===== src/rtl/uart_ascii_rx.sv =====
// UART 8N1 receiver with a decimal command decoder: digits accumulate into a
// value that is published on carriage return; bad frames or characters flag err_o.
module uart_ascii_rx #(
  parameter int unsigned CLK_FREQ   = 100_000_000,
  parameter int unsigned BAUD       = 115200,
  parameter int unsigned MAX_DIGITS = 4
) (
  input  logic        clk,
  input  logic        rst,
  input  logic        en_i,
  input  logic        rx_i,
  output logic [13:0] value_o,
  output logic        value_vld_o,
  output logic        err_o
);

  localparam int unsigned CLKS_PER_BIT = CLK_FREQ / BAUD;
  localparam int unsigned HALF_BIT     = CLKS_PER_BIT / 2;
  localparam int unsigned CNT_W        = $clog2(CLKS_PER_BIT + 1);
  localparam int unsigned DIG_W        = $clog2(MAX_DIGITS + 1);

  localparam logic [1:0] S_IDLE  = 2'd0;
  localparam logic [1:0] S_START = 2'd1;
  localparam logic [1:0] S_DATA  = 2'd2;
  localparam logic [1:0] S_STOP  = 2'd3;

  logic             rx_s1_q, rx_s2_q, rx_prev_q;
  logic [1:0]       state_q, state_d;
  logic [CNT_W-1:0] baud_q, baud_d;
  logic [2:0]       bit_q, bit_d;
  logic [7:0]       shift_q, shift_d;
  logic             byte_rdy_q, byte_rdy_d;
  logic             frm_err_q, frm_err_d;
  logic [13:0]      acc_q, acc_d;
  logic [DIG_W-1:0] count_q, count_d;
  logic             discard_q, discard_d;
  logic [13:0]      value_q, value_d;
  logic             vld_q, vld_d;
  logic             err_q, err_d;

  logic is_digit;
  assign is_digit = (shift_q >= 8'h30) && (shift_q <= 8'h39);

  // Synchronizer and previous-sample register for start-edge detection
  always_ff @(posedge clk or posedge rst) begin
    if (rst) begin
      rx_s1_q   <= 1'b1;
      rx_s2_q   <= 1'b1;
      rx_prev_q <= 1'b1;
    end else begin
      rx_s1_q   <= rx_i;
      rx_s2_q   <= rx_s1_q;
      rx_prev_q <= rx_s2_q;
    end
  end

  always_ff @(posedge clk or posedge rst) begin
    if (rst) begin
      state_q    <= S_IDLE;
      baud_q     <= '0;
      bit_q      <= '0;
      shift_q    <= '0;
      byte_rdy_q <= 1'b0;
      frm_err_q  <= 1'b0;
      acc_q      <= '0;
      count_q    <= '0;
      discard_q  <= 1'b0;
      value_q    <= '0;
      vld_q      <= 1'b0;
      err_q      <= 1'b0;
    end else begin
      state_q    <= state_d;
      baud_q     <= baud_d;
      bit_q      <= bit_d;
      shift_q    <= shift_d;
      byte_rdy_q <= byte_rdy_d;
      frm_err_q  <= frm_err_d;
      acc_q      <= acc_d;
      count_q    <= count_d;
      discard_q  <= discard_d;
      value_q    <= value_d;
      vld_q      <= vld_d;
      err_q      <= err_d;
    end
  end

  always_comb begin
    state_d    = state_q;
    baud_d     = baud_q;
    bit_d      = bit_q;
    shift_d    = shift_q;
    byte_rdy_d = 1'b0;
    frm_err_d  = 1'b0;
    acc_d      = acc_q;
    count_d    = count_q;
    discard_d  = discard_q;
    value_d    = value_q;
    vld_d      = 1'b0;
    err_d      = 1'b0;

    // Receiver: every sample is taken when the baud counter wraps
    case (state_q)
      S_IDLE: begin
        baud_d = '0;
        bit_d  = '0;
        if (rx_prev_q && !rx_s2_q) state_d = S_START;
      end
      S_START: begin
        if (baud_q == CNT_W'(HALF_BIT - 1)) begin
          baud_d  = '0;
          state_d = rx_s2_q ? S_IDLE : S_DATA;
        end else begin
          baud_d = baud_q + CNT_W'(1);
        end
      end
      S_DATA: begin
        if (baud_q == CNT_W'(CLKS_PER_BIT - 1)) begin
          baud_d  = '0;
          shift_d = {rx_s2_q, shift_q[7:1]};
          bit_d   = bit_q + 3'd1;
          if (bit_q == 3'd7) state_d = S_STOP;
        end else begin
          baud_d = baud_q + CNT_W'(1);
        end
      end
      S_STOP: begin
        if (baud_q == CNT_W'(CLKS_PER_BIT - 1)) begin
          baud_d     = '0;
          state_d    = S_IDLE;
          byte_rdy_d = rx_s2_q;
          frm_err_d  = !rx_s2_q;
        end else begin
          baud_d = baud_q + CNT_W'(1);
        end
      end
      default: state_d = S_IDLE;
    endcase

    // Decoder runs one clk after the stop sample
    if (frm_err_q) begin
      err_d     = 1'b1;
      acc_d     = '0;
      count_d   = '0;
      discard_d = 1'b0;
    end else if (byte_rdy_q) begin
      if (is_digit) begin
        if (discard_q) begin
          discard_d = 1'b1;
        end else if (count_q == DIG_W'(MAX_DIGITS)) begin
          err_d     = 1'b1;
          discard_d = 1'b1;
        end else begin
          acc_d   = acc_q * 14'd10 + 14'(shift_q[3:0]);
          count_d = count_q + DIG_W'(1);
        end
      end else if (shift_q == 8'h0D) begin
        if (count_q != '0 && !discard_q) begin
          value_d = acc_q;
          vld_d   = 1'b1;
        end
        acc_d     = '0;
        count_d   = '0;
        discard_d = 1'b0;
      end else begin
        err_d     = 1'b1;
        discard_d = 1'b1;
      end
    end

    // Disable aborts reception and clears the command, keeping the last value
    if (!en_i) begin
      state_d    = S_IDLE;
      baud_d     = '0;
      bit_d      = '0;
      byte_rdy_d = 1'b0;
      frm_err_d  = 1'b0;
      acc_d      = '0;
      count_d    = '0;
      discard_d  = 1'b0;
      value_d    = value_q;
      vld_d      = 1'b0;
      err_d      = 1'b0;
    end
  end

  assign value_o     = value_q;
  assign value_vld_o = vld_q;
  assign err_o       = err_q;

endmodule


===== config.mk =====
export PLATFORM = asap7
export DESIGN_NAME = uart_ascii_rx
export DESIGN_NICKNAME = d
export VERILOG_FILES = /design/src/rtl/uart_ascii_rx.sv
export SDC_FILE = /design/constraint.sdc
export NUM_CORES = 1
export LEC_CHECK = 0
export ABC_AREA = 1
export BUFFER_PORTS_ARGS = -buffer_cell BUFx3_ASAP7_75t_R
export CAP_MARGIN = 20
export CORE_MARGIN = 1
export CORE_UTILIZATION = 55
export CORNER = BC
export CTS_CLUSTER_DIAMETER = 15
export CTS_CLUSTER_SIZE = 14
export DETAILED_ROUTE_END_ITERATION = 12
export PLACE_DENSITY = 0.87
export SYNTH_ARGS = -nofsm -noshare
export SYNTH_HDL_FRONTEND = slang
export SYNTH_SLANG_ARGS = --single-unit

===== constraint.sdc =====
# times in ps, capacitances in fF
create_clock -name clk -period 290 [get_ports clk]
set_input_delay 29 -clock clk [delete_from_list [all_inputs] [get_ports clk]]
set_output_delay 29 -clock clk [all_outputs]
set_load 2 [all_outputs]

; ---- Yosys cells after proc, flatten, opt, wreduce, memory -nomap -nowiden
; Index checks and enable logic that the tools add are counted.
[totals]
word_cells = 108
out_inout_bits = 16
reg_bits = 62
[classes]
order_cmp = 2
reduce_logical = 13
bitwise_logic = 2
n_eq_ne = 18
multipliers = 1
addsub = 4
n_mux = 53
[ops]
columns = op, n
row1 = 14-bit 2-to-1 mux, 7
row2 = 10-bit 2-to-1 mux, 3
row3 = 10-bit case mux with 3 select lines, 1
row4 = 3-bit 2-to-1 mux, 9
row5 = 1-bit 2-to-1 mux, 24
row6 = 3-bit inequality test (second input constant), 5
row7 = 14-bit by 4-bit adder with 14-bit output, 1
row8 = 14-bit by 3-bit multiplier with 13-bit output (second input constant), 1
row9 = 2-bit 2-to-1 mux, 7
row10 = 10-bit by 1-bit adder with 10-bit output (second input constant), 1
row11 = 10-bit == test (second input constant), 1
row12 = 10-bit by 9-bit == test with 1-bit output (second input constant), 1
row13 = 8-bit by 4-bit == test with 1-bit output (second input constant), 1
row14 = 8-bit by 6-bit >= comparator with 1-bit output (second input constant), 1
row15 = 8-bit by 6-bit <= comparator with 1-bit output (second input constant), 1
row16 = 4-bit inequality test (second input constant), 2
row17 = 2-bit case mux with 4 select lines, 1
row18 = 3-bit by 1-bit adder with 3-bit output (second input constant), 2
row19 = 3-bit == test (second input constant), 2
row20 = 3-bit by 1-bit inequality test with 1-bit output (second input constant), 2
row21 = 3-bit case mux with 2 select lines, 1
row22 = 6-bit AND reduction, 1
row23 = 5-bit AND reduction, 1
row24 = 2-bit == test (second input constant), 2
row25 = 10 further kinds, 15

; ---- Depth between registers and ports, before layout
; Gate-level depths: netlist (run 1).
[logic_depth]
word_depth = 8
depth_mapped = 15

; ---- Worst setup path before layout (run 1)
; No wires, ideal clock.
[synth_path]
path_kind = reg2reg
from = reg acc_q[8]
to = reg acc_q[13]
synth_period_minus_slack_ps = 327.0
path_slack_ps = -37.0
required_time_ps = 274.9
path_buffers = 0
stages_incl_launch_ff = 12
arrival_time_ps = 311.9
setup_time_ps = 15.1
cell_sequence = DFFASRHQNx1 -> INVx1 -> FAx1 -> INVx1 -> NAND2x1 -> OA21x2 -> OAI21x1 -> INVx1 -> FAx1 -> NAND3x1 -> OAI21x1 -> OAI21x1
[synth_between]
elab_chain_cells = 8
[synth_lines]
columns = item, line
row1 = "start, declared", 34  ; logic [13:0] acc_q, acc_d;
row2 = "start signal, assigned", 65  ; acc_q <= '0;
row3 = "start signal, assigned", 78  ; acc_q <= acc_d;
row4 = 14-bit by 3-bit multiplier with 13-bit output, 153  ; acc_d = acc_q * 14'd10 + 14'(shift_q[3:0]);
row5 = 14-bit by 4-bit adder with 14-bit output, 153
row6 = 14-bit 2-to-1 mux, 149  ; end else if (count_q == DIG_W'(MAX_DIGITS)) begin
row7 = 14-bit 2-to-1 mux, 147  ; if (discard_q) begin
row8 = 14-bit 2-to-1 mux, 146  ; if (is_digit) begin
row9 = 14-bit 2-to-1 mux, 145  ; end else if (byte_rdy_q) begin
row10 = 14-bit 2-to-1 mux, 140  ; if (frm_err_q) begin
row11 = 14-bit 2-to-1 mux, 171  ; if (!en_i) begin
; Every way passes these cells. The select of a mux whose other input is x is not followed.
; A chain may end at the register's enable or synchronous reset.

; ---- Worst setup path after layout (run 1)
[layout_path]
from = reg acc_q[7]
to = reg acc_q[13]
; Same word-level chain as after synthesis.

==> results of run 1 <==
per-layer routing:
metal  vias up  GRT usage (%)  routed length [µm]
M7           -              0                   0
M6           0              0                   0
M5           0           2.99                  27
M4          33           1.81                  81
M3         213           17.9                 541
M2        2069           16.5                 328
M1        1475              -                   -
state kept, by name (all words and copies together) (netlist names):
name         cells
state_q          2
acc_q           14
rx_prev_q        1
err_o            1
rx_s1_q          1
baud_q          10
shift_q          8
rx_s2_q          1
frm_err_q        1
value_o         14
bit_q            3
value_vld_o      1
discard_q        1
byte_rdy_q       1
count_q          3
timing repair:
item	4_1_cts	5_1_grt
hold endpoints to repair	2	0
setup buffers	6	14
endpoints found under the setup margin	3	3
resized for setup	1	1
hold buffers	3	0
pin swaps	3	12
layout by cell type (no fill, tap or decap), drive strengths merged, types with 13 or more instances in the layout:
| master | Yosys | routed |
|---|---|---|
| AND2 | 15 | 15 |
| AND3 | 27 | 27 |
| AO21 | 36 | 36 |
| BUF | 13 | 78 |
| DFFASRHQN | 62 | 62 |
| INV | 88 | 88 |
| NAND2 | 29 | 29 |
| NOR2 | 47 | 47 |
| OA21 | 14 | 14 |
| OAI21 | 13 | 13 |
| TIEHI | 1 | 62 |
| XOR2 | 22 | 22 |
logic make-up after synthesis:
group / after synthesis
buffers and inverters: 101
xor gates and xnor gates: 30
DFF: 62
other: 1
AOI/OAI and AO/OA: 86
and+or+nand+nor: 132
adders and majority gates: 5
worst max-delay path by stage:
| stage | slack, ps | startpoint | end | cells past startpoint |
|---|---|---|---|---|
| detailed placement | -34 | acc_q[7] | acc_q[13] | 11 |
| global placement | -21 | acc_q[7] | acc_q[13] | 11 |
| floorplan | -23 | acc_q[8] | acc_q[13] | 11 |
| CTS | 4 | acc_q[2] | acc_q[13] | 13 |
| finish | 3 | acc_q[7] | acc_q[13] | 12 |
| global route | -2 | acc_q[7] | acc_q[12] | 12 |
layout make-up:
type	count	share of cell area, %
clock buffers	15	2.17
inverters	88	5.86
multi-input cells	253	41.3
flip-flops and latches	62	35.0
well taps	74	3.21
tie cells	62	4.04
repair buffers	63	8.40
power by group:
part,switching [W],internal [W],total [W],leakage [nW]
combinational,0.0000705,0.0000457,0.000116,29.8
sequential,0.0000217,0.000223,0.000245,6.56
clock,0.000109,0.000108,0.000217,1.05
total,0.000201,0.000377,0.000578,37.4
worst max-delay path, cell delays in order, from the launching register on:
cell         delay (ps)
DFFASRHQNx1          55
BUFx3                22
XOR2x2               28
XNOR2x2              28
NAND2x1              11
OA21x2               20
OAI21x1              10
INVx1                11
FAx1                 29
BUFx3                20
AND2x4               18
AOI21x1               9
OAI21x1              10
stage by stage:
step                worst slack (ps)  power, W  util (%)  cell area, µm²  setup TNS (ps)
CTS                             3.93  0.000579      65.5            65.8               0
finish                          2.99  0.000578      67.0            67.2               0
global placement               -20.5  0.000363      63.2            63.4           -50.3
global route                   -2.01  0.000598      67.0            67.2           -3.63
detailed placement             -33.5  0.000366      63.2            63.4           -84.4
floorplan                      -22.7  0.000350         -            58.8           -59.5
==> key figures, run 1 <==
STA
  • Setup violations, final: 0
  • Slew Viols, Final: 0
  • Worst-margin pin slew: 145 ps
  • Max transition margin: approximately 55%
  • Final Skew: 4.15 ps
  • Final Cycle Share: 99.0%
  • Min Hold Slack: approximately 4.6 ps
  • Tmin final: 287 ps
  • Final Hold Vio Count: 0
  • Highest achievable clock rate: around 3.5 GHz

CTS
  • Clock transition at path regs: 24 ps
  • CTS Buffer Depth: 2
  • CTS Sinks: 62
  • H-tree depth: 3
  • CTS buffer count: 9
  • Worst skew pair latency: about 46 ps
  • CTS root buffer: BUFx2
  • CTS tree: done

Critical path
  • Worst r2r path cells: 12
  • Worst Path Required: between 300 and 400 ps
  • Startpoint Class: flop
  • Worst r2r src: acc_q[7]
  • Worst endpoint data arrival time: between 300 and 400 ps
  • Setup slack, reg-to-reg: about 3.0 ps
  • Reg2Reg Capture Point: acc_q[13]
  • Largest fanout on the critical path: 3
  • Worst Setup Path Type: flop to flop
  • Crit end category: flop

Floorplanning
  • Die Wd: between 10 and 15 µm
  • Die H: approximately 12 µm
  • Die ar.: between 100 and 150 µm²
  • Core area: 100 µm²
  • Num ports: 20
  • Rows: 37
  • Starting Density: 55.9%

Synthesis
  • Largest family of logic cells by synthesized area: simple AND/OR/NAND/NOR gates
  • Top-count cell post-synth: INVx1
  • Synth top area cells: DFFASRHQNx1 (42%), NOR2x1 (6.7%), INVx1 (6.6%)
  • Simple-gate share of the synthesized area: approximately 22%
  • XOR/XNOR Fraction of Synth Area: 8.68%
  • Syn Area/Cell: about 0.13 µm²
  • Top-area cell type share of the netlist area: a little over two fifths
  • Compound-Gate Fraction of Synth Area: 16.2%
  • Synth async-reset ratio: between 90% and 100%
  • Post-synth top flop: DFFASRHQNx1
  • Synthesized flop and latch total: slightly above 60
  • Dominant cell type by area after synthesis: DFFASRHQNx1
  • Yosys cell types: 37
  • Synth warnings: 1
  • Sequential area share after synthesis: 41.9%
  • Most instantiated cells after synthesis: INVx1 (85), DFFASRHQNx1 (62), NOR2x1 (43)
  • Cells after Synth: 417
  • Synth Cell Area: 56.1 µm²
  • Area share of fa/ha/maj cells after synthesis: ~1.7%

Hold path
  • WHS Path Cells: 3
  • Hold WC Path Type: input port to flop
  • Worst hold start: rx_i
  • Hold EP: rx_s1_q

Cells and area
  • Area grow syn2layout: 19.8%
  • Reg area: 23.5 µm²
  • Fin nets: around 550
  • Post-route insts no fill: a little over 600
  • Area of the multi-input gates: around 28 µm²
  • Share of cells above drive strength 1: between 20% and 30%
  • Diode count: 0
  • # fillers: around 460

GRT
  • Largest net degree at the start of global routing: 46
  • Vias in the first global route: between 3000 and 4000
  • GRT Resource Usage Total: between 8 and 9%
  • First-pass GRT wire length: around 1500 µm
  • Congestion Overflow GR: 0

Power and ir drop
  • Leak pwr: about 37 nW
  • Pwr/cell area: around 8600 nW/µm²
  • Peak VDD IR: approximately 2.2 mV

Outcome
  • Outcome: finished, final reports clean

Run
  • Max-Cap Viols: 0

Drt
  • First DRT Iteration DRCs: 67
  • Total routed wirelength: 977 µm
  • Post-DR wirelength/cell: 1.58 µm
  • DRC errors left: 0
  • First-pass DRT Iterations: 3
  • Routed vias: between 3000 and 4000
  • Routed Antenna Nets: 0
  • Vias per cell: around 6.1

Placed design
  • GPL Wtd Cong: about 0.53
  • IO Port Bufs: 19
  • DP Wirelength: approximately 690 µm
  • Dpl cells: between 500 and 600
(Power assumes the default switching activity.)
==> run 2: changes to the inputs <==
--- a/config.mk
+++ b/config.mk
@@ -14,7 +14,7 @@
 export CTS_CLUSTER_DIAMETER = 15
 export CTS_CLUSTER_SIZE = 14
 export DETAILED_ROUTE_END_ITERATION = 12
-export PLACE_DENSITY = 0.87
+export PLACE_DENSITY = 0.85
 export SYNTH_ARGS = -nofsm -noshare
 export SYNTH_HDL_FRONTEND = slang
 export SYNTH_SLANG_ARGS = --single-unit
==> constraint.sdc (replaced) <==
# times in ps, capacitances in fF
create_clock -name clk -period 280 [get_ports clk]
set_input_delay 28 -clock clk [delete_from_list [all_inputs] [get_ports clk]]
set_output_delay 28 -clock clk [all_outputs]
set_load 2 [all_outputs]
==> key figures, run 2 (same netlist as run 1, synthesis figures left out) <==
GRT
  • Largest net degree at the start of global routing: 37
  • Congestion Overflow GR: 0
  • GRT Resource Usage Total: 8.06%
  • Vias in the first global route: roughly 3500
  • First-pass GRT wire length: approximately 1600 µm

Placed design
  • IO Port Bufs: 19
  • Placed cell area: ~63 µm²
  • GPL Wtd Cong: ~0.53
  • DP Wirelength: 671 µm

Floorplanning
  • Die Wd: about 12 µm
  • Core area: 100 µm²
  • Die ar.: around 150 µm²
  • Num ports: 20
  • Rows: 37
  • Starting Density: 55.9%
  • Die H: between 10 and 15 µm

Critical path
  • Crit path cell chain: BUFx3 > NOR2x2 > FAx1 > INVx1 > NAND2x1 > OA21x2 > OAI21x1 > INVx1 > FAx1 > BUFx3 > AND2x4 > AOI21x1 > OAI21x1
  • Startpoint Class: flop
  • Slowest stage delay, CP: roughly 46 ps
  • Worst endpoint data arrival time: between 300 and 400 ps
  • Crit end category: flop
  • Worst Setup Path Type: flop to flop
  • CP Depth: 13
  • Largest fanout on the critical path: 3
  • CP Buf/Inv Count: 4
  • Slowest cell on crit path: DFFASRHQNx1
  • Top Family by Delay on Critical Path: adder cells
  • Worst Path Required: approximately 310 ps
  • Worst r2r path cells: 13

Cells and area
  • Diode count: 0
  • Most frequent cells in the layout: INVx1 (82), DFFASRHQNx1 (62), TIEHIx1 (62)
  • Most common cell after layout, fill and taps aside: INVx1
  • Fin nets: about 550
  • Share of cells above drive strength 1: between 20% and 30%
  • Area grow syn2layout: 19.4%
  • Design Area, Final: between 60 and 70 µm²
  • # fillers: between 400 and 500

Hold path
  • Hold WC Path Type: input port to flop
  • WHS Path Cells: 3

Outcome
  • Outcome: complete, but fails checks
  • Failing checks: setup timing

CTS
  • CTS root buffer: BUFx2
  • CTS Sinks: 62
  • Worst skew pair latency: approximately 47 ps
  • CTS tree: done
  • Clock transition at path regs: 26 ps
  • H-tree depth: 3
  • CTS buffer count: 9
  • CTS Buffer Depth: 2

Drt
  • First DRT Iteration DRCs: 98
  • Post-DR wirelength/cell: 1.47 µm
  • Routed Antenna Nets: 0
  • First-pass DRT Iterations: 3
  • M3 WL: 501 µm
  • Total routed wirelength: around 910 µm
  • Vias per cell: between 6 and 7
  • Routed length on M4: about 60 µm
  • DRT M2 WL: roughly 320 µm
  • DRC errors left: 0
  • Routed vias: between 3000 and 4000

STA
  • RSZ-0062 raised after global routing: yes
  • Worst-margin pin slew: roughly 120 ps
  • Max transition margin: 62.9%
  • Tmin final: roughly 280 ps
  • Final Skew: ~4 ps
  • Highest achievable clock rate: 3.54 GHz
  • Slew Viols, Final: 0
  • Final Hold Vio Count: 0
  • Worst setup margin: -2.17 ps
  • Final Cycle Share: 101%
  • Setup violations, final: 3
  • Setup tns final: -3.98 ps

Run
  • Max-Cap Viols: 0

Power and ir drop
  • Pwr/cell area: roughly 9000 nW/µm²
  • Peak VDD IR: approximately 3.5 mV
  • Leak pwr: between 30 and 40 nW
[run 2: cell count changes in the layout (fill, tap and decap cells not counted)]
cell	previous run	this run
INVx3	0	1
INVx4	0	2
BUFx3	57	54
NAND3x1	0	1
NAND3x2	2	1
INVx5	0	1
BUFx8	2	1
[run 2: routing by layer]
metal | vias up | GRT usage (%) | share of wire (%)
M1 | 1473 | - | -
M2 | 2099 | 16.5 | 35
M3 | 150 | 18.0 | 55
M4 | 25 | 2.05 | 6.6
M5 | 0 | 2.66 | 2.6
M6 | 0 | 0 | 0
M7 | - | 0 | 0
[run 2: final cells by class]
cell class                 count  area (µm²)  share of cell area, %
clock buffer                  12        1.14                   1.70
tap                           74        2.16                   3.22
timing repair buffer          62        5.53                   8.25
multi-input combinational    253        27.6                   41.3
clock inverter                 4       0.350                  0.523
sequential                    62        23.5                   35.1
tie                           62        2.71                   4.05
inverter                      88        3.94                   5.88
[run 2: power by group]
part | internal, W | switching (W) | total, W
Clock | 0.0000964 | 0.000129 | 0.000225
Combinational | 0.0000481 | 0.0000731 | 0.000121
Sequential | 0.000231 | 0.0000226 | 0.000254
Total | 0.000376 | 0.000225 | 0.000600
[run 2: tightest hold or removal path, delay by kind of cell]
| family | cells | cell delay, ps |
|---|---|---|
| AOI/OAI and AO/OA | 1 | 14 |
| buffers and inverters | 2 | 26 |
[run 2: final timing paths]
check                      slack (ps)          to  startpoint
max reg2reg                        -2   acc_q[13]    acc_q[5]
max in group asynchronous         192  value_o[1]         rst
min reg2reg                        32     rx_s2_q     rx_s1_q
min                                 7       err_o        en_i
max                                -2   acc_q[13]    acc_q[5]
min in group asynchronous          12   baud_q[4]         rst
[run 2: stage by stage]
stage	total power [W]	utilization, %	setup WS (ps)	hold WS (ps)	cells
after global routing	0.000621	66.7	-11.1	4.00	617
after CTS	0.000602	66.3	0.0766	1.09	612
after global placement	0.000377	63.1	4.04	28.2	578
final	0.000600	66.7	-2.17	7.48	617
after floorplan	0.000362	-	-32.7	18.0	478
after detailed placement	0.000379	63.1	0.611	28.3	578
[run 2: repair_timing]
item	in CTS	in global routing
endpoints found under the setup margin	2	4
setup buffers	14	4
hold endpoints to repair	4	3
pin swaps	11	9
hold buffers	4	1
resized for setup	1	0
==> run 3: changes to the inputs <==
--- a/config.mk
+++ b/config.mk
@@ -5,7 +5,6 @@
 export SDC_FILE = /design/constraint.sdc
 export NUM_CORES = 1
 export LEC_CHECK = 0
-export ABC_AREA = 1
 export BUFFER_PORTS_ARGS = -buffer_cell BUFx3_ASAP7_75t_R
 export CAP_MARGIN = 20
 export CORE_MARGIN = 1
==> key figures, run 3 <==
Floorplanning
  • Rows: 37
  • Starting Density: 57.0%
  • Die H: approximately 12 µm
  • Die ar.: 151 µm²
  • Die Wd: approximately 12 µm
  • Core area: between 100 and 150 µm²
  • Num ports: 20

STA
  • Final Skew: approximately 4.1 ps
  • Worst-margin pin slew: about 86 ps
  • Final Hold Vio Count: 0
  • Worst setup margin: -40.2 ps
  • Slew Viols, Final: 0
  • Final Cycle Share: 114%
  • Max transition margin: around three quarters
  • Highest achievable clock rate: 3.12 GHz
  • RSZ-0062 raised after global routing: yes
  • Setup violations, final: 6
  • Tmin final: 320 ps

Placed design
  • IO Port Bufs: 19
  • Placed cell area: 68.6 µm²
  • GPL Wtd Cong: about 0.56
  • DP Wirelength: 777 µm

Cells and area
  • Util after Layout: between 60% and 70%
  • Area grow syn2layout: 22.6%
  • Diode count: 0
  • Most frequent cells in the layout: BUFx3 (82), DFFASRHQNx1 (62), TIEHIx1 (62)
  • Share of cells above drive strength 1: between 30 and 40%
  • Design Area, Final: slightly above 70 µm²
  • Most common cell after layout, fill and taps aside: BUFx3
  • Fin nets: between 500 and 600

Synthesis
  • Top-area cell type share of the netlist area: between 40% and 50%
  • Synth async-reset ratio: 100%
  • Synthesized flop and latch total: 62
  • Syn Area/Cell: 0.143 µm²
  • Sequential area share after synthesis: between 40 and 50%
  • Post-synth top flop: DFFASRHQNx1
  • Dominant cell type by area after synthesis: DFFASRHQNx1
  • Synth top area cells: DFFASRHQNx1 (40%), NAND2x1 (5.1%), OA21x2 (4.7%)
  • Most instantiated cells after synthesis: DFFASRHQNx1 (62), INVx1 (47), NAND2x1 (34)
  • Yosys cell types: 40
  • Cells after Synth: 408
  • Synth Cell Area: roughly 58 µm²
  • Top-count cell post-synth: DFFASRHQNx1
  • Synth warnings: 1

Drt
  • Routed Antenna Nets: 0
  • Post-DR wirelength/cell: 1.65 µm
  • Total routed wirelength: between 1000 and 1500 µm
  • DRC errors left: 0
  • First DRT Iteration DRCs: between 100 and 150
  • Routed vias: 4155
  • Vias per cell: 6.61
  • First-pass DRT Iterations: 3

Outcome
  • Outcome: complete, but fails checks
  • Failing checks: setup timing

Critical path
  • Setup crit start: acc_q[3]
  • Crit path cell chain: BUFx6f > XNOR2x1 > OR3x4 > FAx1 > OA211x2 > OA211x2 > OA211x2 > AND4x1 > XOR2x1 > OAI22x1
  • Crit end category: flop
  • Most used cell, CP: OA211x2
  • Worst Setup Path Type: flop to flop
  • Slowest stage delay, CP: a little under 50 ps
  • Worst endpoint data arrival time: 352 ps
  • Worst Path Required: ~310 ps
  • Slowest cell on crit path: DFFASRHQNx1
  • Worst r2r src: acc_q[3]
  • Startpoint Class: flop
  • Largest fanout on the critical path: 5

GRT
  • Vias in the first global route: 3788
  • Largest net degree at the start of global routing: 29
  • GRT Resource Usage Total: 8.70%
  • Congestion Overflow GR: 0
  • First-pass GRT wire length: approximately 1700 µm

Run
  • Max-Cap Viols: 0

Power and ir drop
  • Peak VDD IR: 3.95 mV
  • Net Sw Frac: about 37%
  • Share of power burned in registers: between 30% and 40%
  • Combinational share of power: between 10% and 20%
  • Internal power: around 0.00034 W
  • Pwr/cell area: 7580 nW/µm²
  • Net Sw Power: ~0.00020 W
  • Leak pwr: 44.6 nW
  • Power share of the clock group: between 40% and 50%

Hold path
  • Hold WC Path Type: input port to async pin

CTS
  • Worst skew pair latency: ~46 ps
  • CTS root buffer: BUFx2
  • CTS Buffer Depth: 2
  • CTS buffer count: 9
  • Clock transition at path regs: approximately 26 ps
  • H-tree depth: 3
  • CTS tree: done
  • CTS Sinks: between 60 and 70
run 3: metrics by stage:
step | std cells | setup WS (ps) | hold slack [ps] | power (W) | setup TNS, ps
after global routing | 629 | -44.4 | 1.15 | 0.000561 | -210
after CTS | 625 | -38.7 | 0.0670 | 0.000542 | -177
after detailed placement | 601 | -38.6 | 28.3 | 0.000306 | -168
final | 629 | -40.2 | 1.13 | 0.000540 | -188
after global placement | 601 | -31.2 | 28.2 | 0.000304 | -120
after floorplan | 469 | -67.4 | 18.0 | 0.000294 | -198
run 3: power by group through the flow:
| stage | combinational, W | sequential, W | clock (W) |
|---|---|---|---|
| CTS | 0.0000915 | 0.000210 | 0.000240 |
| floorplan | 0.0000817 | 0.000213 | 0 |
| global route | 0.0000978 | 0.000210 | 0.000253 |
| finish | 0.0000927 | 0.000210 | 0.000238 |
| detailed placement | 0.0000900 | 0.000216 | 0 |
| global placement | 0.0000884 | 0.000216 | 0 |
run 3: cell type report:
cell class                      instances  area (µm²)
Multi-Input combinational cell        274        30.7
Timing Repair Buffer                   94        8.56
Clock buffer                           12        1.24
Fill cell                             475        30.7
Inverter                               47        2.11
Sequential cell                        62        23.5
Clock inverter                          4       0.335
Tap cell                               74        2.16
Tie cell                               62        2.71
run 3: timing repair:
item / CTS / global route
resized for setup: 5 / 0
setup buffers: 4 / 3
endpoints found under the setup margin: 6 / 7
hold endpoints to repair: 23 / 1
pin swaps: 10 / 2
hold buffers: 4 / 1
gates cloned: 0 / 0
run 3: worst max-delay path, delay by kind of cell (launching register included):
family          cells  cell delay, ps
compound gates      4             107
xor+xnor            2              36
fa+ha+maj           1              43
buf+inv             1              19
flops               1              49
simple gates        2              50
run 3: final timing paths:
path	end	slack [ps]	cells past startpoint
max in group asynchronous	acc_q[0]	211	4
min reg2reg	rx_s2_q	31	1
max reg2reg	acc_q[13]	-40	10
max	acc_q[13]	-40	10
min	baud_q[5]	1	3
min in group clk	bit_q[2]	8	3
run 3: kinds of logic after synthesis:
group / after synthesis / synth area share [%]
XOR/XNOR: 32 / 8.98
AO/OA/AOI/OAI: 89 / 18.3
other: 1 / 0.0752
buffers and inverters: 71 / 7.05
flip-flops: 62 / 40.4
AND/OR/NAND/NOR: 146 / 23.1
adder cells (fa/ha/maj): 7 / 2.08
run 3: metal layers:
metal  up-vias  routed length [µm]  GRT usage [%]
M1        1578                   -              -
M2        2301                 352           19.2
M3         250                 567           18.5
M4          26                  98           2.15
M5           0                  22           2.61
M6           0                   0              0
M7           -                   0              0
